[src/rtl/glue_pkg.sv]
// Shared types and constants for the 68000 bus glue logic.
package glue_pkg;

  localparam int ADDR_HI = 23;
  localparam int ADDR_LO = 12;
  localparam int ADDR_W  = ADDR_HI - ADDR_LO + 1;

  localparam logic [2:0] FC_CPU_SPACE = 3'b111;

  typedef enum logic [2:0] {
    S_IDLE,
    S_WAIT,
    S_EXT,
    S_ACK,
    S_BERR
  } bus_state_t;

  function automatic int max_int(input int a, input int b);
    return (a > b) ? a : b;
  endfunction

  // Index width for a region count; never narrower than one bit.
  function automatic int idx_width(input int n);
    return (n > 1) ? $clog2(n) : 1;
  endfunction

endpackage

[src/rtl/glue_region_match.sv]
// Combinational priority comparator over flattened base/mask vectors.
// Lowest matching region index wins.
module glue_region_match
  import glue_pkg::*;
#(
  parameter int NUM_REGIONS = 4,
  parameter int IDX_W       = idx_width(NUM_REGIONS)
) (
  input  logic [ADDR_W-1:0]             addr,
  input  logic [NUM_REGIONS*ADDR_W-1:0] base,
  input  logic [NUM_REGIONS*ADDR_W-1:0] mask,
  output logic                          hit,
  output logic [IDX_W-1:0]              index,
  output logic [NUM_REGIONS-1:0]        onehot
);

  // Scan regions in ascending order, keeping only the first hit.
  always_comb begin
    hit    = 1'b0;
    index  = '0;
    onehot = '0;
    for (int unsigned r = 0; r < NUM_REGIONS; r++) begin
      if (!hit && (((addr ^ base[r*ADDR_W +: ADDR_W]) & mask[r*ADDR_W +: ADDR_W]) == '0)) begin
        hit       = 1'b1;
        index     = IDX_W'(r);
        onehot[r] = 1'b1;
      end
    end
  end

endmodule

[src/rtl/glue_bus_ctrl.sv]
// 68000 bus-cycle controller: region decode, chip enables, wait-state or
// external DTACK generation with watchdog, and BERR on bad cycles.
module glue_bus_ctrl
  import glue_pkg::*;
#(
  parameter int NUM_REGIONS = 4,
  parameter int WAIT_W      = 4,
  parameter int TIMEOUT     = 64
) (
  input  logic                          clk,
  input  logic                          reset,
  input  logic [11:0]                   addr_in,
  input  logic [2:0]                    fc,
  input  logic                          as_n,
  input  logic                          read,
  input  logic                          dtack_ext_n,
  input  logic [NUM_REGIONS*12-1:0]     region_base,
  input  logic [NUM_REGIONS*12-1:0]     region_mask,
  input  logic [NUM_REGIONS*WAIT_W-1:0] region_wait,
  input  logic [NUM_REGIONS-1:0]        region_ext,
  input  logic [NUM_REGIONS-1:0]        region_supv,
  input  logic [NUM_REGIONS-1:0]        region_ro,
  output logic [NUM_REGIONS-1:0]        enable_n,
  output logic                          dtack_n,
  output logic                          berr_n,
  output logic                          busy
);

  localparam int IDX_W = idx_width(NUM_REGIONS);
  localparam int CNT_W = max_int(WAIT_W, $clog2(TIMEOUT));
  localparam logic [CNT_W-1:0] CNT_ONE   = CNT_W'(1);
  localparam logic [CNT_W-1:0] CNT_TMO_M = CNT_W'(TIMEOUT - 2);

  bus_state_t              state;
  logic [CNT_W-1:0]        cnt;

  logic                    hit;
  logic [IDX_W-1:0]        hit_idx;
  logic [NUM_REGIONS-1:0]  hit_onehot;
  logic [WAIT_W-1:0]       wait_sel;
  logic                    cpu_space;
  logic                    access_bad;

  glue_region_match #(
    .NUM_REGIONS (NUM_REGIONS),
    .IDX_W       (IDX_W)
  ) u_match (
    .addr   (addr_in),
    .base   (region_base),
    .mask   (region_mask),
    .hit    (hit),
    .index  (hit_idx),
    .onehot (hit_onehot)
  );

  // Per-cycle decode of the winning region's attributes.
  always_comb begin
    cpu_space  = (fc == FC_CPU_SPACE);
    wait_sel   = region_wait[hit_idx*WAIT_W +: WAIT_W];
    access_bad = !hit
               || (region_supv[hit_idx] && !fc[2])
               || (region_ro[hit_idx] && !read);
  end

  // Bus-cycle state machine with registered outputs.
  // The wait counter is loaded with W-1 (W=0 goes straight to ACK) so that
  // DTACK lands exactly W cycles after the enable, counting from the decode edge.
  // The watchdog fires when the count would reach TIMEOUT-1.
  always_ff @(posedge clk) begin
    if (reset) begin
      state    <= S_IDLE;
      cnt      <= '0;
      enable_n <= '1;
      dtack_n  <= 1'b1;
      berr_n   <= 1'b1;
      busy     <= 1'b0;
    end else if (state != S_IDLE && as_n) begin
      state    <= S_IDLE;
      cnt      <= '0;
      enable_n <= '1;
      dtack_n  <= 1'b1;
      berr_n   <= 1'b1;
      busy     <= 1'b0;
    end else begin
      case (state)
        S_IDLE: begin
          if (!as_n) begin
            busy <= 1'b1;
            cnt  <= '0;
            if (cpu_space) begin
              state <= S_EXT;
            end else if (access_bad) begin
              state  <= S_BERR;
              berr_n <= 1'b0;
            end else if (region_ext[hit_idx]) begin
              state    <= S_EXT;
              enable_n <= ~hit_onehot;
            end else if (wait_sel == '0) begin
              state    <= S_ACK;
              enable_n <= ~hit_onehot;
              dtack_n  <= 1'b0;
            end else begin
              state    <= S_WAIT;
              enable_n <= ~hit_onehot;
              cnt      <= CNT_W'(wait_sel) - CNT_ONE;
            end
          end
        end
        S_WAIT: begin
          if (cnt == '0) begin
            state   <= S_ACK;
            dtack_n <= 1'b0;
          end else begin
            cnt <= cnt - CNT_ONE;
          end
        end
        S_EXT: begin
          if (!dtack_ext_n) begin
            state   <= S_ACK;
            dtack_n <= 1'b0;
          end else if (cnt == CNT_TMO_M) begin
            state    <= S_BERR;
            berr_n   <= 1'b0;
            enable_n <= '1;
            cnt      <= cnt + CNT_ONE;
          end else begin
            cnt <= cnt + CNT_ONE;
          end
        end
        S_ACK, S_BERR: begin
          state <= state;
        end
        default: begin
          state    <= S_IDLE;
          cnt      <= '0;
          enable_n <= '1;
          dtack_n  <= 1'b1;
          berr_n   <= 1'b1;
          busy     <= 1'b0;
        end
      endcase
    end
  end

endmodule

[config.mk]
export PLATFORM = asap7
export DESIGN_NAME = glue_bus_ctrl
export DESIGN_NICKNAME = d
export VERILOG_FILES = /design/src/rtl/glue_pkg.sv /design/src/rtl/glue_region_match.sv /design/src/rtl/glue_bus_ctrl.sv
export SDC_FILE = /design/constraint.sdc
export NUM_CORES = 1
export LEC_CHECK = 0
export BUFFER_PORTS_ARGS = -buffer_cell BUFx2_ASAP7_75t_R
export CAP_MARGIN = 0
export CORE_ASPECT_RATIO = 0.75
export CORE_MARGIN = 1
export CORE_UTILIZATION = 45
export CORNER = TC
export DETAILED_ROUTE_END_ITERATION = 16
export PLACE_DENSITY = 0.79
export SYNTH_ARGS = -nofsm -noshare
export SYNTH_HDL_FRONTEND = slang
export SYNTH_HIERARCHICAL = 1
export SYNTH_MINIMUM_KEEP_SIZE = 0
export SYNTH_SLANG_ARGS = --single-unit
[constraint.sdc]
# times in ps, capacitances in fF
create_clock -name clk -period 620 [get_ports clk]
set_clock_uncertainty 10 [all_clocks]
set_input_delay 62 -clock clk [delete_from_list [all_inputs] [get_ports clk]]
set_output_delay 62 -clock clk [all_outputs]
set_load 1 [all_outputs]
[asap7_excerpts/config.mk]
# Some lines of asap7/config.mk
# A value set with ?= is a default, which the design's own settings replace.
export DONT_USE_CELLS          = *x1p*_ASAP7* *xp*_ASAP7*
export DONT_USE_CELLS          += SDF* ICG*
export IO_PLACER_H             ?= M4
export IO_PLACER_V             ?= M5
export PLACE_DENSITY ?= 0.60
export MIN_ROUTING_LAYER       ?= M2
export MIN_CLK_ROUTING_LAYER   ?= M4
export MAX_ROUTING_LAYER       ?= M7
[asap7_excerpts/tech.lef]
# Some lines of asap7/lef/asap7_tech_1x_201209.lef
LAYER M1
  TYPE ROUTING ;
  DIRECTION VERTICAL ;
  PITCH 0.036 ;
  WIDTH 0.018 ;
END M1
LAYER M2
  TYPE ROUTING ;
  DIRECTION HORIZONTAL ;
  WIDTH 0.018 ;
  PITCH 0.045 0.036 ;
END M2
LAYER M3
  TYPE ROUTING ;
  DIRECTION VERTICAL ;
  PITCH 0.036 ;
  WIDTH 0.018 ;
END M3
LAYER M4
  TYPE ROUTING ;
  DIRECTION HORIZONTAL ;
  PITCH 0.048 ;
  WIDTH 0.024 ;
END M4
LAYER M5
  TYPE ROUTING ;
  DIRECTION VERTICAL ;
  PITCH 0.048 ;
  WIDTH 0.024 ;
END M5
LAYER M6
  TYPE ROUTING ;
  DIRECTION HORIZONTAL ;
  PITCH 0.064 ;
  WIDTH 0.032 ;
END M6
LAYER M7
  TYPE ROUTING ;
  DIRECTION VERTICAL ;
  PITCH 0.064 ;
  WIDTH 0.032 ;
  TYPE ROUTING ;
  DIRECTION VERTICAL ;
END M7
# Some lines of asap7/lef/asap7sc7p5t_28_R_1x_220121a.lef
SITE asap7sc7p5t
  CLASS CORE ;
  SIZE 0.054 BY 0.270 ;
END asap7sc7p5t
[asap7_excerpts/setRC.tcl]
# Some lines of asap7/setRC.tcl
# kohm/um and fF/um, for estimates until the routed wires are extracted.
set_layer_rc -layer M2 -resistance 4.62311E-02 -capacitance 1.84542E-01
set_layer_rc -layer M3 -resistance 3.63251E-02 -capacitance 1.53955E-01
set_layer_rc -layer M4 -resistance 2.03083E-02 -capacitance 1.89434E-01
set_layer_rc -layer M5 -resistance 1.93005E-02 -capacitance 1.71593E-01
set_layer_rc -layer M6 -resistance 1.18619E-02 -capacitance 1.76146E-01
set_layer_rc -layer M7 -resistance 1.25311E-02 -capacitance 1.47030E-01
set_wire_rc -signal -resistance 3.23151E-02 -capacitance 1.73323E-01
set_wire_rc -clock -resistance 5.13971E-02 -capacitance 1.44549E-01
[asap7_excerpts/cells.lib]
/* Excerpt of the cell library that the flow read, with its values unchanged. Cells: for some kinds
   of gate, the type with the most total area after synthesis of run 1. It also covers part of the
   worst setup path after layout of run 1. Some of that path's arcs have their delay table, with
   only the index points near the path's slews and loads. Of an arc's conditions, only those that
   set its delay on the path are kept. Units and nominal conditions, the same in each file, are
   given once. Other cells, attributes and tables are omitted. */
/* asap7/lib/NLDM/asap7sc7p5t_AO_RVT_TT_nldm_211120.lib.gz */
library (asap7sc7p5t_AO_RVT_TT_nldm_211120) {
  delay_model : table_lookup;
  capacitive_load_unit (1,ff);
  leakage_power_unit : "1pW";
  time_unit : "1ps";
  voltage_unit : "1V";
  nom_temperature : 25;
  nom_voltage : 0.7;
  operating_conditions (PVT_0P7V_25C) {
    process : 1;
    temperature : 25;
    voltage : 0.7;
  }
  lu_table_template (delay_template_7x7_x1) {
    variable_1 : input_net_transition;
    variable_2 : total_output_net_capacitance;
  }
  cell (AO21x1_ASAP7_75t_R) {
    area : 0.08748;
    pin (Y) {
      direction : output;
      function : "(A1 * A2) + (B)";
      max_capacitance : 46.08;
      timing () {
        related_pin : "B";
        timing_sense : positive_unate;
        timing_type : combinational;
        when : "(!A1 * A2)";
        cell_fall (delay_template_7x7_x1) {
          index_1 ("20, 40");
          index_2 ("0.72, 1.44");
          values ( \
            "24.6174, 27.6486", \
            "28.9417, 32.0751" \
          );
        }
      }
    }
    pin (A1) {
      direction : input;
      capacitance : 0.556025;
    }
    pin (A2) {
      direction : input;
      capacitance : 0.57002;
    }
    pin (B) {
      direction : input;
      capacitance : 0.570737;
    }
  }
  cell (AOI221x1_ASAP7_75t_R) {
    area : 0.20412;
    leakage_power () {
      value : 109.734;
    }
    pin (Y) {
      direction : output;
      function : "(!A1 * !B1 * !C) + (!A1 * !B2 * !C) + (!A2 * !B1 * !C) + (!A2 * !B2 * !C)";
      max_capacitance : 46.08;
    }
    pin (A1) {
      direction : input;
      capacitance : 0.882277;
    }
    pin (A2) {
      direction : input;
      capacitance : 0.835462;
    }
    pin (B1) {
      direction : input;
      capacitance : 0.88196;
    }
    pin (B2) {
      direction : input;
      capacitance : 0.841105;
    }
    pin (C) {
      direction : input;
      capacitance : 0.869254;
    }
  }
}
/* asap7/lib/NLDM/asap7sc7p5t_INVBUF_RVT_TT_nldm_220122.lib.gz */
library (asap7sc7p5t_INVBUF_RVT_TT_nldm_211120) {
  lu_table_template (delay_template_7x7_x1) {
    variable_1 : input_net_transition;
    variable_2 : total_output_net_capacitance;
  }
  cell (BUFx2_ASAP7_75t_R) {
    area : 0.0729;
    pin (Y) {
      direction : output;
      function : "A";
      max_capacitance : 92.16;
      timing () {
        related_pin : "A";
        timing_sense : positive_unate;
        timing_type : combinational;
        cell_fall (delay_template_7x7_x1) {
          index_1 ("5, 10");
          index_2 ("2.88, 5.76");
          values ( \
            "21.5177, 26.7805", \
            "23.2247, 28.4881" \
          );
        }
      }
    }
    pin (A) {
      direction : input;
      capacitance : 0.534279;
    }
  }
  cell (INVx1_ASAP7_75t_R) {
    area : 0.04374;
    pin (Y) {
      direction : output;
      function : "!A";
      max_capacitance : 46.08;
      timing () {
        related_pin : "A";
        timing_sense : negative_unate;
        timing_type : combinational;
        cell_fall (delay_template_7x7_x1) {
          index_1 ("80, 160");
          index_2 ("2.88, 5.76");
          values ( \
            "33.1966, 47.1425", \
            "44.3655, 63.7283" \
          );
        }
      }
    }
    pin (A) {
      direction : input;
      capacitance : 0.619928;
    }
  }
}
/* asap7/lib/NLDM/asap7sc7p5t_OA_RVT_TT_nldm_211120.lib.gz */
library (asap7sc7p5t_OA_RVT_TT_nldm_211120) {
  lu_table_template (delay_template_7x7_x1) {
    variable_1 : input_net_transition;
    variable_2 : total_output_net_capacitance;
  }
  cell (OA211x2_ASAP7_75t_R) {
    area : 0.11664;
    pin (Y) {
      direction : output;
      function : "(A1 * B * C) + (A2 * B * C)";
      max_capacitance : 92.16;
      timing () {
        related_pin : "A1";
        timing_sense : positive_unate;
        timing_type : combinational;
        cell_rise (delay_template_7x7_x1) {
          index_1 ("20, 40, 80");
          index_2 ("11.52, 23.04");
          values ( \
            "53.7815, 76.9395", \
            "59.5607, 82.7075", \
            "68.2865, 91.5128" \
          );
        }
      }
    }
    pin (A1) {
      direction : input;
      capacitance : 0.488092;
    }
    pin (A2) {
      direction : input;
      capacitance : 0.516908;
    }
    pin (B) {
      direction : input;
      capacitance : 0.393812;
    }
    pin (C) {
      direction : input;
      capacitance : 0.404454;
    }
  }
}
/* asap7/lib/NLDM/asap7sc7p5t_SEQ_RVT_TT_nldm_220123.lib */
library (asap7sc7p5t_SEQ_RVT_TT_nldm_220123) {
  cell (DFFHQNx1_ASAP7_75t_R) {
    area : 0.2916;
    leakage_power () {
      value : 229.737;
    }
    pin (QN) {
      direction : output;
      function : "IQN";
      max_capacitance : 46.08;
    }
    pin (CLK) {
      direction : input;
      capacitance : 0.474736;
    }
    pin (D) {
      direction : input;
      capacitance : 0.558822;
    }
    ff (IQN,IQNN) {
      clocked_on : "CLK";
      next_state : "!D";
    }
  }
}
/* asap7/lib/NLDM/asap7sc7p5t_SIMPLE_RVT_TT_nldm_211120.lib.gz */
library (asap7sc7p5t_SIMPLE_RVT_TT_nldm_211120) {
  lu_table_template (delay_template_7x7_x1) {
    variable_1 : input_net_transition;
    variable_2 : total_output_net_capacitance;
  }
  cell (NOR2x1_ASAP7_75t_R) {
    area : 0.08748;
    pin (Y) {
      direction : output;
      function : "(!A * !B)";
      max_capacitance : 46.08;
      timing () {
        related_pin : "B";
        timing_sense : negative_unate;
        timing_type : combinational;
        cell_rise (delay_template_7x7_x1) {
          index_1 ("10, 20, 40, 80");
          index_2 ("1.44, 2.88, 5.76");
          values ( \
            "12.7294, 18.3724, 29.6078", \
            "15.8252, 21.623, 32.8967", \
            "20.4139, 27.8606, 39.4473", \
            "26.358, 36.3008, 51.8688" \
          );
        }
      }
    }
    pin (A) {
      direction : input;
      capacitance : 1.00136;
    }
    pin (B) {
      direction : input;
      capacitance : 1.01718;
    }
  }
  cell (XOR2x2_ASAP7_75t_R) {
    area : 0.16038;
    leakage_power () {
      value : 239.295;
    }
    pin (Y) {
      direction : output;
      function : "(A * !B) + (!A * B)";
      max_capacitance : 92.16;
      timing () {
        related_pin : "A";
        timing_sense : positive_unate;
        timing_type : combinational;
        when : "!B";
        cell_fall (delay_template_7x7_x1) {
          index_1 ("20, 40, 80");
          index_2 ("1.44, 2.88");
          values ( \
            "30.7629, 34.3756", \
            "37.2892, 40.904", \
            "47.2866, 51.0769" \
          );
        }
      }
    }
    pin (A) {
      direction : input;
      capacitance : 0.920837;
    }
    pin (B) {
      direction : input;
      capacitance : 0.972031;
    }
  }
}
# Use of the excerpt's cells after synthesis of run 1
# synth_cell_usage
lib_cell	count	total_area_um2
XOR2x2	44	7.057
DFFHQNx1	16	4.666
AOI221x1	9	1.837
OA211x2	12	1.400
INVx1	27	1.181
AO21x1	10	0.875
NOR2x1	10	0.875
BUFx2	3	0.219
other types (37)	153	17.919
all cells	284	36.027

# Worst setup path after layout of run 1, arc by arc
# Loads are pin plus wire capacitance. Wire resistance can move a delay away from a plain table lookup.
# layout_path_start
path_type	input to register
input_arrival_ps	62.0
# layout_arcs
lib_cell	pins	edges	wire_delay_in_ps	in_slew_ps	fanout	load_cap_fF	arc_delay_ps	t_out_ps
BUFx2	A to Y	fall to fall	0.1	0.2	4	4.78	23.1	85.2
XOR2x2	A to Y	fall to fall	0.4	21.7	1	0.54	29.0	114.6
AO22x1	A2 to Y	fall to fall	0.0	8.8	1	1.06	27.1	141.8
OR4x1	C to Y	fall to fall	0.2	13.5	3	2.48	46.4	188.3
NOR2x1	B to Y	fall to rise	0.4	27.0	3	1.84	19.2	207.9
OA211x2	A1 to Y	rise to rise	0.1	24.4	23	18.36	65.6	273.6
INVx1	A to Y	rise to fall	2.0	93.9	4	3.30	37.2	312.8
AO21x1	A1 to Y	fall to fall	0.2	43.8	1	0.51	29.7	342.7
AO22x1	A1 to Y	fall to fall	0.0	9.2	4	3.49	37.3	380.0
OR4x1	D to Y	fall to fall	0.1	30.1	3	2.71	51.0	431.2
AO21x1	B to Y	fall to fall	0.1	28.8	1	1.28	28.8	460.1
AOI211x1	A2 to Y	fall to rise	0.2	13.9	1	0.75	15.4	475.7
# layout_capture
arrival_ps	475.7
required_ps	640.6
path_slack_ps	164.9

==> impl_summary.log, run 1 <==
INFO  metric cts_inserted_buffers = 3
INFO  metric post_synth.cell_area_avg = 0.127 sq um
INFO  metric synth_warnings = 33
INFO  metric syn_nets = between 400 and 500
INFO  metric worst_ep_required_time = 641 ps
INFO  metric power_frac_seq = 23.5%
INFO  metric grt_pass1_wl = 1540 microns
INFO  metric die_height = 9.75 microns
INFO  metric routabilityCongestion = 0.577
INFO  metric worst_hold_path.endpoint = busy
INFO  metric power_leakage = 38.1 nW
INFO  metric layout.cells.most_common = BUFx2_ASAP7_75t_R
INFO  metric primary_flip_flop_cell_chosen_by_synthesis_mapping = DFFHQNx1_ASAP7_75t_R
INFO  metric cts_resized = 0
INFO  metric reg2reg_from = state[0]
INFO  metric period_needed = 455 ps
INFO  metric timing_worst_setup_path_type = in -> reg
INFO  metric h_tree_depth = 1
INFO  metric post_drt_wl_per_cell = 1.97 microns
INFO  metric flow.area_growth_from_synthesis = 32.9%
INFO  metric final_net_count = around 570
INFO  metric holdBufCountCts = 0
INFO  metric ys_types = 45
INFO  metric synth.ff_latch_count = 16
INFO  metric ys_async_rst_share = 0%
INFO  metric crit_path_max_fanout = 23
INFO  metric globalRouteOverflowTotal = 0
INFO  metric drtAntennaViolNets = 0
INFO  metric power.switching_fraction = a little over two fifths
INFO  metric detailed_place_hpwl = 877 microns
INFO  metric row_count = 28
INFO  metric slew-limit-headroom = 67.3%
INFO  metric seq_area_frac_synth = 13.0%
INFO  metric r2r.worst_path.cells = 10
INFO  metric drive_gt1_share = 59.3%
INFO  metric drt_pre_antenna_iters = 3
INFO  metric max-clock-path-buffers = 2
INFO  metric internal-power = between 0.0001 and 0.00015 W
INFO  metric maximum_resistive_drop_on_vdd = between 2 and 2.5 mV
INFO  metric holdPathStages = 2
INFO  metric clock.fmax = 2200 MHz
INFO  metric route.layer.m2.wl = 329 microns
INFO  metric first_global_vias = 3,391
INFO  metric register_to_register_setup_slack = ~260 ps
INFO  metric number_of_setup_buffers_added_after_cts = 0
INFO  metric number_of_placed_i_o_pins = ~150
INFO  metric clock_share_of_power = 7.3%
INFO  metric die-width = 12.3 microns
INFO  metric clk_pin_slew = 29 ps
INFO  metric clock_latency_at_the_later_pin_of_the_worst_skew_pair = 45 ps
INFO  metric floorplan.core_area = 77.6 sq um
INFO  metric clock_sink_count = 16
INFO  metric tritoncts_clock_tree = done
INFO  metric finalSetupViolations = 0
INFO  metric m4RoutedLength = roughly 160 microns
INFO  metric dp.cells = 480
INFO  metric crit_path_start_kind = input port
INFO  metric port_buffers = 150
INFO  metric grt.total_usage = around 9.8%
INFO  metric design.die.area = roughly 120 sq um
INFO  metric initial_core_util = 46.4%
INFO  metric r2r_end = cnt[4]
INFO  metric net-switching-power = 0.000105 W
INFO  metric rsz0062_at_grt = false
INFO  metric dr_wl_m3 = 389 microns
INFO  metric finalSetupTns = 0 ps
INFO  metric timing.critical_path.to_type = register
INFO  metric layout.cells.most_common_list = BUFx2_ASAP7_75t_R (153), XOR2x2_ASAP7_75t_R (44), INVx1_ASAP7_75t_R (27)
INFO  metric root_buffer = BUFx2_ASAP7_75t_R
INFO  metric maxCapViolations = 0
INFO  metric first_iter_violations = 55
INFO  metric timing.final.hold_violations = 0
INFO  metric hold_path_startpoint = reset
INFO  metric combinationalPowerShare = 69.1%
INFO  metric vias = 3,237
INFO  metric slew_at_the_pin_closest_to_its_max_slew_limit = approximately 100 ps
INFO  metric wl = between 900 and 1000 microns
INFO  metric timing.final.max_slew_violations = 0
INFO  metric via_per_inst = around 6.7
INFO  metric grt_max_degree = 24
INFO  metric diodes = 0
INFO  metric drc_errors = 0
INFO  metric post-route-period-util = 73.4%
INFO  metric power_per_cell_area = 5190 nW/um^2
INFO  metric worst_ep_arrival_time = 476 ps
INFO  metric hold_class = in -> reg
INFO  metric syn-cell-area = 36.0 sq um
INFO  metric status = finished, final reports clean
INFO  metric number_of_instances_in_the_synthesized_netlist = 284
INFO  metric final-instance-count-excl-fill = 484
==> power by group through the flow <==
stage | logic (W) | clock network (W) | registers, W
6_report | 0.000172 | 0.0000182 | 0.0000584
5_1_grt | 0.000180 | 0.0000186 | 0.0000593
4_1_cts | 0.000172 | 0.0000178 | 0.0000583
3_5_place_dp | 0.000171 | 0 | 0.0000598
3_3_place_gp | 0.000170 | 0 | 0.0000594
2_1_floorplan | 0.000154 | 0 | 0.0000521
==> layout make-up <==
class,count,area (sq um)
Fill cell,418,29.7
Multi-Input combinational cell,229,29.0
Timing Repair Buffer,150,10.9
Sequential cell,16,4.67
Tap cell,56,1.63
Inverter,29,1.33
Clock buffer,4,0.335
==> per-layer routing <==
layer | GRT usage [%] | vias to the layer above | share of wire, %
M4 | 7.06 | 78 | 17
M6 | 0 | 0 | 0
M2 | 19.4 | 1620 | 35
M3 | 17.2 | 238 | 41
M7 | 0 | - | 0
M1 | - | 1301 | -
M5 | 4.71 | 0 | 7.6
==> how the worst max path moves through the flow <==
stage | from | end | slack [ps] | cells past startpoint
final | addr_in[3] | cnt[2] | 165 | 12
after CTS | addr_in[3] | cnt[2] | 165 | 12
after global routing | addr_in[1] | cnt[2] | 153 | 12
after floorplan | region_base[30] | cnt[3] | 189 | 12
after global placement | addr_in[5] | cnt[2] | 124 | 12
after detailed placement | addr_in[3] | cnt[2] | 117 | 12
==> stage by stage <==
stage | total power [W] | hold slack, ps | setup WS (ps) | utilization [%] | area [sq um]
after floorplan | 0.000206 | 40.6 | 189 | - | 36.0
after global placement | 0.000229 | 43.2 | 124 | 61.3 | 47.5
after detailed placement | 0.000231 | 43.4 | 117 | 61.3 | 47.5
after CTS | 0.000248 | 19.6 | 165 | 61.7 | 47.9
after global routing | 0.000258 | 19.2 | 153 | 61.7 | 47.9
final | 0.000248 | 20.0 | 165 | 61.7 | 47.9
==> state kept, by name (all words and copies together), names as in the netlist <==
signal	cells
cnt	6
enable_n	4
busy	1
berr_n	1
state	3
dtack_n	1
==> Yosys cell counts, types with 2 or more instances <==
master                instances  area [sq um]
XOR2x2_ASAP7_75t_R           44          7.06
INVx1_ASAP7_75t_R            27          1.18
NAND2x1_ASAP7_75t_R          19          1.66
DFFHQNx1_ASAP7_75t_R         16          4.67
AO22x1_ASAP7_75t_R           13          1.71
OA211x2_ASAP7_75t_R          12          1.40
OA21x2_ASAP7_75t_R           12          1.22
AND3x1_ASAP7_75t_R           11         0.962
AND2x2_ASAP7_75t_R           10         0.875
AO21x1_ASAP7_75t_R           10         0.875
NOR2x1_ASAP7_75t_R           10         0.875
AOI221x1_ASAP7_75t_R          9          1.84
OR3x1_ASAP7_75t_R             9         0.787
AOI22x1_ASAP7_75t_R           8          1.17
OAI21x1_ASAP7_75t_R           7         0.816
OR2x2_ASAP7_75t_R             6         0.525
XOR2x1_ASAP7_75t_R            6          1.05
AOI211x1_ASAP7_75t_R          4         0.700
OAI22x1_ASAP7_75t_R           4         0.583
OR4x1_ASAP7_75t_R             4         0.408
OR4x2_ASAP7_75t_R             4         0.467
AND4x1_ASAP7_75t_R            3         0.306
AOI21x1_ASAP7_75t_R           3         0.350
BUFx2_ASAP7_75t_R             3         0.219
BUFx6f_ASAP7_75t_R            3         0.437
AO221x1_ASAP7_75t_R           2         0.292
AO22x2_ASAP7_75t_R            2         0.292
AO32x1_ASAP7_75t_R            2         0.233
BUFx3_ASAP7_75t_R             2         0.175
NAND3x1_ASAP7_75t_R           2         0.321
NOR3x1_ASAP7_75t_R            2         0.321
XNOR2x2_ASAP7_75t_R           2         0.321
==> critical path: stages <==
cell and delay [ps]:
BUFx2_ASAP7_75t_R 23, XOR2x2_ASAP7_75t_R 29, AO22x1_ASAP7_75t_R 27, OR4x1_ASAP7_75t_R 46
NOR2x1_ASAP7_75t_R 19, OA211x2_ASAP7_75t_R 66, INVx1_ASAP7_75t_R 37, AO21x1_ASAP7_75t_R 30
AO22x1_ASAP7_75t_R 37, OR4x1_ASAP7_75t_R 51, AO21x1_ASAP7_75t_R 29, AOI211x1_ASAP7_75t_R 15
==> logic make-up (layout without fill, tap and decap cells) <==
family / count (synthesis) / in the layout / share of synthesized area, %
and+or+nand+nor: 85 / 85 / 23.3
adders and majority gates: 2 / 2 / 0.931
xor gates and xnor gates: 53 / 53 / 23.9
AOI/OAI and AO/OA: 89 / 89 / 32.3
buffers and inverters: 39 / 183 / 6.64
DFF: 16 / 16 / 13.0
(Power assumes the default switching activity.)
==> run 2: changes to the inputs <==
--- a/config.mk
+++ b/config.mk
@@ -9,7 +9,7 @@
 export CAP_MARGIN = 0
 export CORE_ASPECT_RATIO = 0.75
 export CORE_MARGIN = 1
-export CORE_UTILIZATION = 45
+export CORE_UTILIZATION = 43
 export CORNER = TC
 export DETAILED_ROUTE_END_ITERATION = 16
 export PLACE_DENSITY = 0.79
==> constraint.sdc (replaced) <==
# times in ps, capacitances in fF
create_clock -name clk -period 370 [get_ports clk]
set_clock_uncertainty 10 [all_clocks]
set_input_delay 37 -clock clk [delete_from_list [all_inputs] [get_ports clk]]
set_output_delay 37 -clock clk [all_outputs]
set_load 1 [all_outputs]
==> run 2 against run 1 <==
Effect of this change: the flow now finishes with violations (negative setup slack); design area is 11% higher; global-route usage is 0.081 points lower; worst setup slack worse by 170 ps; die area is 3.8% higher; combinational power is 90% higher; via count is 5.6% higher; final cell count is 8.3% higher; first-iteration DRC count is 33% lower; clock power is 63% higher; largest power group unchanged.
==> impl_summary.log, run 2 (synthesized netlist as in run 1, its figures left out) <==
INFO  metric power_leakage = 47.6 nW (was 38.1 nW)
INFO  metric internal-power = 0.000261 W (was 0.000144 W)
INFO  metric net-switching-power = 0.000180 W (was 0.000105 W)
INFO  metric worst_ep_arrival_time = 396 ps (was 476 ps)
INFO  metric maxCapViolations = 0 (unchanged)
INFO  metric row_count = 29 (was 28)
INFO  metric number_of_placed_i_o_pins = 151 (unchanged)
INFO  metric combinationalPowerShare = 74.1% (was 69.1%)
INFO  metric post-route-period-util = 101%
INFO  metric max-clock-path-buffers = 2 (unchanged)
INFO  metric first_element_of_the_critical_path = addr_in[2] (was addr_in[3])
INFO  metric layout.cells.most_common_list = BUFx2_ASAP7_75t_R (140), XOR2x2_ASAP7_75t_R (44), BUFx3_ASAP7_75t_R (34) (was BUFx2_ASAP7_75t_R (153), XOR2x2_ASAP7_75t_R (44), INVx1_ASAP7_75t_R (27))
INFO  metric holdWs = 10.3 ps (was 20.0 ps)
INFO  metric initial_core_util = 43.7% (was 46.4%)
INFO  metric die-width = 12.6 microns (was 12.3 microns)
INFO  metric drc_errors = 0 (unchanged)
INFO  metric cp_slowest_cell = OR4x1_ASAP7_75t_R (was OA211x2_ASAP7_75t_R)
INFO  metric globalRoute.busiestLayer = M3 (was M2)
INFO  metric first_iter_violations = 37 (was 55)
INFO  metric power.switching_fraction = 40.8% (was 42.1%)
INFO  metric clk_pin_slew = 28 ps (was 29 ps)
INFO  metric clock.fmax = roughly 2700 MHz
INFO  metric dp.cells = 512 (was 480)
INFO  metric via_per_inst = 6.52 (was 6.69)
INFO  metric design.die.area = 125 sq um (was 120 sq um)
INFO  metric reg2reg_from = state[2] (was state[0])
INFO  metric detailed_place_hpwl = 890 microns (was 877 microns)
INFO  metric flow.area_growth_from_synthesis = 47.4% (was 32.9%)
INFO  metric finalSetupViolations = 5 (was 0)
INFO  metric grt.total_usage = 9.68% (was 9.76%)
INFO  metric port_buffers = 150 (unchanged)
INFO  metric root_buffer = BUFx2_ASAP7_75t_R (unchanged)
INFO  metric slew_at_the_pin_closest_to_its_max_slew_limit = 76.6 ps (was 105 ps)
INFO  metric clock_latency_at_the_later_pin_of_the_worst_skew_pair = 44 ps (was 45 ps)
INFO  metric failed_checks = negative setup slack
INFO  metric drt_pre_antenna_iters = 4 (was 3)
INFO  metric timing.final.max_slew_violations = 0 (unchanged)
INFO  metric timing_worst_setup_path_type = in -> reg (unchanged)
INFO  metric die_height = 9.93 microns (was 9.75 microns)
INFO  metric crit_path_start_kind = input port (unchanged)
INFO  metric floorplan.core_area = 82.4 sq um (was 77.6 sq um)
INFO  metric minimum_setup_slack_in_the_final_design = -4.06 ps (was 165 ps)
INFO  metric globalRoutem2Util = 18.0% (was 19.4%)
INFO  metric global_route.usage.m4 = 6.27% (was 7.06%)
INFO  metric wl = 996 microns (was 952 microns)
INFO  metric timing.critical_path.to_type = register (unchanged)
INFO  metric tritoncts_clock_tree = done (unchanged)
INFO  metric clock_sink_count = 16 (unchanged)
INFO  metric drtAntennaViolNets = 0 (unchanged)
INFO  metric largest_registers_ranked_by_flip_flop_count = cnt: 6 flops, enable_n: 4 flops, state: 3 flops (unchanged)
INFO  metric diodes = 0 (unchanged)
INFO  metric power_per_cell_area = 8320 nW/um^2 (was 5190 nW/um^2)
INFO  metric h_tree_depth = 1 (unchanged)
INFO  metric top_register = cnt (unchanged)
INFO  metric drive_gt1_share = 64.2% (was 59.3%)
INFO  metric crit_path_max_fanout = 5 (was 23)
INFO  metric slew-limit-headroom = 76.1% (was 67.3%)
INFO  metric clock_share_of_power = 6.7% (was 7.3%)
INFO  metric crit_buf_inv = 2 (unchanged)
INFO  metric period_needed = 374 ps
INFO  metric first_global_vias = 3,519 (was 3,391)
INFO  metric cts_inserted_buffers = 3 (unchanged)
INFO  metric finalSetupTns = -16.9 ps (was 0 ps)
INFO  metric hold_class = in -> reg (unchanged)
INFO  metric status = finished, violations left (was finished, final reports clean)
INFO  metric timing.final.hold_violations = 0 (unchanged)
INFO  metric routabilityCongestion = 0.581 (was 0.577)
INFO  metric critical_path.top_delay_family = compound AO/OA/AOI/OAI gates (unchanged)
INFO  metric maximum_resistive_drop_on_vdd = 5.23 mV (was 2.32 mV)
INFO  metric post_drt_wl_per_cell = 1.90 microns (was 1.97 microns)
INFO  metric final_net_count = 612 (was 574)
INFO  metric power_frac_seq = 19.2% (was 23.5%)
INFO  metric rsz0062_at_grt = true (was false)
INFO  metric grt_max_degree = 12 (was 24)
INFO  metric use_m3 = 19.5% (was 17.2%)
INFO  metric final-instance-count-excl-fill = 524 (was 484)
INFO  metric slowest_delay = 47 ps (was 66 ps)
INFO  metric globalRouteOverflowTotal = 0 (unchanged)
INFO  metric vias = 3,418 (was 3,237)
INFO  metric layout.cells.most_common = BUFx2_ASAP7_75t_R (unchanged)
INFO  metric worst_ep_required_time = 392 ps (was 641 ps)
INFO  metric hold_path_startpoint = reset (unchanged)
INFO  metric largest_reg_flops = 6 (unchanged)
INFO  metric grt_pass1_wl = 1590 microns (was 1540 microns)
INFO  metric timing.critical_path.cells = BUFx12f > XOR2x2 > AO22x2 > OR4x1 > NOR2x1 > OA211x2 > BUFx6f > NAND2x2 > OA211x2 > OA222x2 > AOI21x1 > AND4x2 > AO22x1 (was BUFx2 > XOR2x2 > AO22x1 > OR4x1 > NOR2x1 > OA211x2 > INVx1 > AO21x1 > AO22x1 > OR4x1 > AO21x1 > AOI211x1)
INFO  metric critPathMostFrequentCell = OA211x2_ASAP7_75t_R
## run 2: cell types whose count changed in the layout (fill, tap and decap cells not counted), moves of 4 or more
cell,previous run,this run
AO22x2_ASAP7_75t_R,2,6
BUFx3_ASAP7_75t_R,0,34
AO22x1_ASAP7_75t_R,13,9
BUFx6f_ASAP7_75t_R,0,10
BUFx2_ASAP7_75t_R,153,140
BUFx12f_ASAP7_75t_R,0,5
## run 2: repair_timing
action,4_1_cts,5_1_grt
setup buffers,3,1
pin swaps,19,7
gates resized for setup,43,4
cloned,3,0
endpoints found under the hold margin,1,0
endpoints found under the setup margin,12,10
hold buffers,1,0
## run 2: final cells by class
class                           count  area (sq um)
Fill cell                         414          29.3
Sequential cell                    16          4.67
Multi-Input combinational cell    230          29.2
Timing Repair Buffer              187          15.8
Tap cell                           58          1.69
Inverter                           29          1.34
Clock buffer                        4         0.335
## run 2: per-layer routing
metal  vias up  routed length, microns
M1        1382                       -
M2        1692                     316
M3         265                     458
M4          79                     157
M5           0                      64
M6           0                       0
M7           -                       0
## run 2: worst paths after layout
kind         endpoint  slack [ps]  cells past startpoint
max            cnt[0]          -4                     13
min              busy          10                      3
max reg2reg    cnt[4]          40                     10
min reg2reg   dtack_n          42                      1
## run 2: stage by stage
| stage | instance area, sq um | total power (W) | setup slack [ps] | util [%] |
|---|---|---|---|---|
| finish | 53.1 | 0.000442 | -4.06 | 64.4 |
| global route | 53.1 | 0.000458 | -10.6 | 64.4 |
| CTS | 52.8 | 0.000440 | -4.62 | 64.0 |
| detailed placement | 50.5 | 0.000405 | -68.3 | 61.3 |
| global placement | 50.5 | 0.000402 | -65.0 | 61.3 |
| floorplan | 36.1 | 0.000345 | -31.0 | - |
## run 2: worst min-delay path, stage by stage
cell and delay (ps):
BUFx2_ASAP7_75t_R 13, BUFx2_ASAP7_75t_R 19, NOR2x1_ASAP7_75t_R 11
## run 2: power by group through the flow
stage / sequential, W / combinational, W / clock [W]
after floorplan: 0.0000873 / 0.000258 / 0
after global placement: 0.0000871 / 0.000314 / 0
after detailed placement: 0.0000874 / 0.000317 / 0
after CTS: 0.0000848 / 0.000325 / 0.0000298
after global routing: 0.0000858 / 0.000340 / 0.0000315
final: 0.0000847 / 0.000327 / 0.0000297
==> run 3: changes to the inputs <==
--- a/config.mk
+++ b/config.mk
@@ -13,6 +13,7 @@
 export CORNER = TC
 export DETAILED_ROUTE_END_ITERATION = 16
 export PLACE_DENSITY = 0.79
+export REMOVE_ABC_BUFFERS = 1
 export SYNTH_ARGS = -nofsm -noshare
 export SYNTH_HDL_FRONTEND = slang
 export SYNTH_HIERARCHICAL = 1
==> run 3 against run 2 <==
Effect of this change: the run still ends with negative setup slack unresolved; worst setup slack got worse by 3.4 ps; first-iteration DRC count stayed put; sequential cell count unchanged; sequential share of layout area hardly changed; combinational power about the same; via count increased by 1.6%; die area did not move; core utilization is 0.32 points higher; highest routed layer unchanged; fmax is 0.90% lower; non-clock buffer count increased by 2; worst hold slack got worse by 0.65 ps.
==> impl_summary.log, run 3 (synthesized netlist as in run 1, its figures left out) <==
INFO  metric crit_path_max_fanout = 5 (unchanged)
INFO  metric die-width = 12.6 microns (unchanged)
INFO  metric timing.critical_path.to_type = register (unchanged)
INFO  metric maximum_resistive_drop_on_vdd = 5.61 mV (was 5.23 mV)
INFO  metric status = finished, violations left (unchanged)
INFO  metric reg2reg_from = state[0] (was state[2])
INFO  metric initial_core_util = 43.7% (unchanged)
INFO  metric wl = 1030 microns (was 996 microns)
INFO  metric clock_sink_count = 16 (unchanged)
INFO  metric finalSetupViolations = 9 (was 5)
INFO  metric vias = 3,474 (was 3,418)
INFO  metric period_needed = 377 ps (was 374 ps)
INFO  metric m4RoutedLength = 151 microns (was 157 microns)
INFO  metric first_element_of_the_critical_path = region_base[34] (was addr_in[2])
INFO  metric worst_ep_required_time = 390 ps (was 392 ps)
INFO  metric rsz0062_at_grt = true (unchanged)
INFO  metric slew-limit-headroom = 75.7% (was 76.1%)
INFO  metric root_buffer = BUFx2_ASAP7_75t_R (unchanged)
INFO  metric hold_path_startpoint = reset (unchanged)
INFO  metric placement.cell_area = 50.1 sq um (was 50.5 sq um)
INFO  metric clk_pin_slew = 28 ps (about the same)
INFO  metric row_count = 29 (unchanged)
INFO  metric globalRouteOverflowTotal = 0 (unchanged)
INFO  metric drc_errors = 0 (unchanged)
INFO  metric top_register = cnt (unchanged)
INFO  metric layout.cells.most_common_list = BUFx2_ASAP7_75t_R (138), XOR2x2_ASAP7_75t_R (44), BUFx3_ASAP7_75t_R (39) (was BUFx2_ASAP7_75t_R (140), XOR2x2_ASAP7_75t_R (44), BUFx3_ASAP7_75t_R (34))
INFO  metric slew_at_the_pin_closest_to_its_max_slew_limit = 77.9 ps (was 76.6 ps)
INFO  metric grt_max_degree = 12 (unchanged)
INFO  metric die_height = 9.93 microns (unchanged)
INFO  metric failed_checks = negative setup slack (unchanged)
INFO  metric final-instance-count-excl-fill = 525 (was 524)
INFO  metric drt_pre_antenna_iters = 4 (unchanged)
INFO  metric first_global_vias = 3,616 (was 3,519)
INFO  metric drtAntennaViolNets = 0 (unchanged)
INFO  metric hold_class = in -> reg (unchanged)
INFO  metric power_leakage = 48.3 nW (was 47.6 nW)
INFO  metric route.layer.m2.wl = 342 microns (was 316 microns)
INFO  metric via_per_inst = 6.62 (was 6.52)
INFO  metric timing.final.hold_violations = 0 (unchanged)
INFO  metric power_per_cell_area = 8280 nW/um^2 (was 8320 nW/um^2)
INFO  metric final_net_count = 613 (was 612)
INFO  metric timing_worst_setup_path_type = in -> reg (unchanged)
INFO  metric first_iter_violations = 37 (unchanged)
INFO  metric cts_inserted_buffers = 3 (unchanged)
INFO  metric tritoncts_clock_tree = done (unchanged)
INFO  metric dr_wl_m3 = 450 microns (was 458 microns)
INFO  metric timing.final.max_slew_violations = 0 (unchanged)
INFO  metric port_buffers = 150 (unchanged)
INFO  metric worst_ep_arrival_time = 397 ps (was 396 ps)
INFO  metric floorplan.core_area = 82.4 sq um (unchanged)
INFO  metric h_tree_depth = 1 (unchanged)
INFO  metric largest_registers_ranked_by_flip_flop_count = cnt: 6 flops, enable_n: 4 flops, state: 3 flops (unchanged)
INFO  metric grt_pass1_wl = 1610 microns (was 1590 microns)
INFO  metric post_drt_wl_per_cell = 1.97 microns (was 1.90 microns)
INFO  metric largest_reg_flops = 6 (unchanged)
INFO  metric post-route-period-util = 102% (was 101%)
INFO  metric post-layout-total-power = 0.000442 W (about the same)
INFO  metric minimum_setup_slack_in_the_final_design = -7.47 ps (was -4.06 ps)
INFO  metric crit_path_start_kind = input port (unchanged)
INFO  metric clock.fmax = 2650 MHz (was 2670 MHz)
INFO  metric layout.cells.most_common = BUFx2_ASAP7_75t_R (unchanged)
INFO  metric diodes = 0 (unchanged)
INFO  metric clock_latency_at_the_later_pin_of_the_worst_skew_pair = 44 ps (about the same)
INFO  metric grt.total_usage = 9.81% (was 9.68%)
INFO  metric detailed_place_hpwl = 874 microns (was 890 microns)
INFO  metric dp.cells = 509 (was 512)
INFO  metric routabilityCongestion = 0.576 (was 0.581)
INFO  metric maxCapViolations = 0 (unchanged)
INFO  metric number_of_placed_i_o_pins = 151 (unchanged)
INFO  metric final_design_area_no_fill = 53.4 sq um (was 53.1 sq um)
INFO  metric max-clock-path-buffers = 2 (unchanged)
INFO  metric drive_gt1_share = 63.8% (was 64.2%)
INFO  metric design.die.area = 125 sq um (unchanged)
INFO  metric flow.area_growth_from_synthesis = 48.1% (was 47.4%)
==> run 3: cell types whose count changed in the layout (fill, tap and decap cells not counted), sizes merged <==
| cell | change |
|---|---|
| BUF | +2 |
| OA211 | -1 |
==> run 3: final timing paths <==
| path | to | cells after the start | slack, ps |
|---|---|---|---|
| hold reg to reg | dtack_n | 1 | 43 |
| setup reg to reg | cnt[4] | 10 | 45 |
| setup / recovery | cnt[2] | 12 | -7 |
| hold / removal | busy | 3 | 10 |
==> run 3: repair_timing <==
item | CTS | global route
hold buffers | 1 | 0
gates resized for setup | 47 | 8
pin swaps | 32 | 20
setup buffers | 5 | 4
hold endpoints to repair | 1 | 0
setup endpoints to repair | 12 | 11
cloned | 2 | 0
==> run 3: worst max-delay path: stages <==
cell and delay (ps):
BUFx2_ASAP7_75t_R 16, XOR2x2_ASAP7_75t_R 25, AO22x1_ASAP7_75t_R 25, OR4x1_ASAP7_75t_R 46, OA211x2_ASAP7_75t_R 36, OA21x2_ASAP7_75t_R 33, AND2x2_ASAP7_75t_R 25, AO21x1_ASAP7_75t_R 21
AO221x1_ASAP7_75t_R 41, OR4x1_ASAP7_75t_R 49, AO21x1_ASAP7_75t_R 27, AOI211x1_ASAP7_75t_R 14
==> run 3: metal layers <==
metal / track usage, % / vias to the layer above / share of wire, %
M7: 0 / - / 0
M6: 0 / 0 / 0
M3: 18.9 / 277 / 44
M2: 18.5 / 1726 / 33
M5: 4.78 / 0 / 8.7
M1: - / 1379 / -
M4: 5.99 / 92 / 15
==> run 3: final cells by class <==
class,instances,area (sq um)
inverter,29,1.36
tap,58,1.69
fill,402,29.1
multi-input combinational,229,29.0
sequential,16,4.67
timing repair buffer,189,16.3
clock buffer,4,0.335
==> run 3: where the power goes <==
part	internal (W)	switching, W	total, W
Clock	0.0000133	0.0000165	0.0000298
Sequential	0.0000734	0.0000132	0.0000867
Combinational	0.000175	0.000151	0.000325
Total	0.000261	0.000180	0.000442
==> run 3: through the flow <==
stage	hold WS, ps	TNS, ps	util [%]	setup WS [ps]
global placement	42.7	-768	60.7	-65.1
CTS	10.0	-13.4	63.6	-3.60
finish	9.69	-41.6	64.7	-7.47
floorplan	24.2	-501	-	-58.3
detailed placement	43.6	-816	60.7	-71.9
global route	10.9	-106	64.7	-14.2
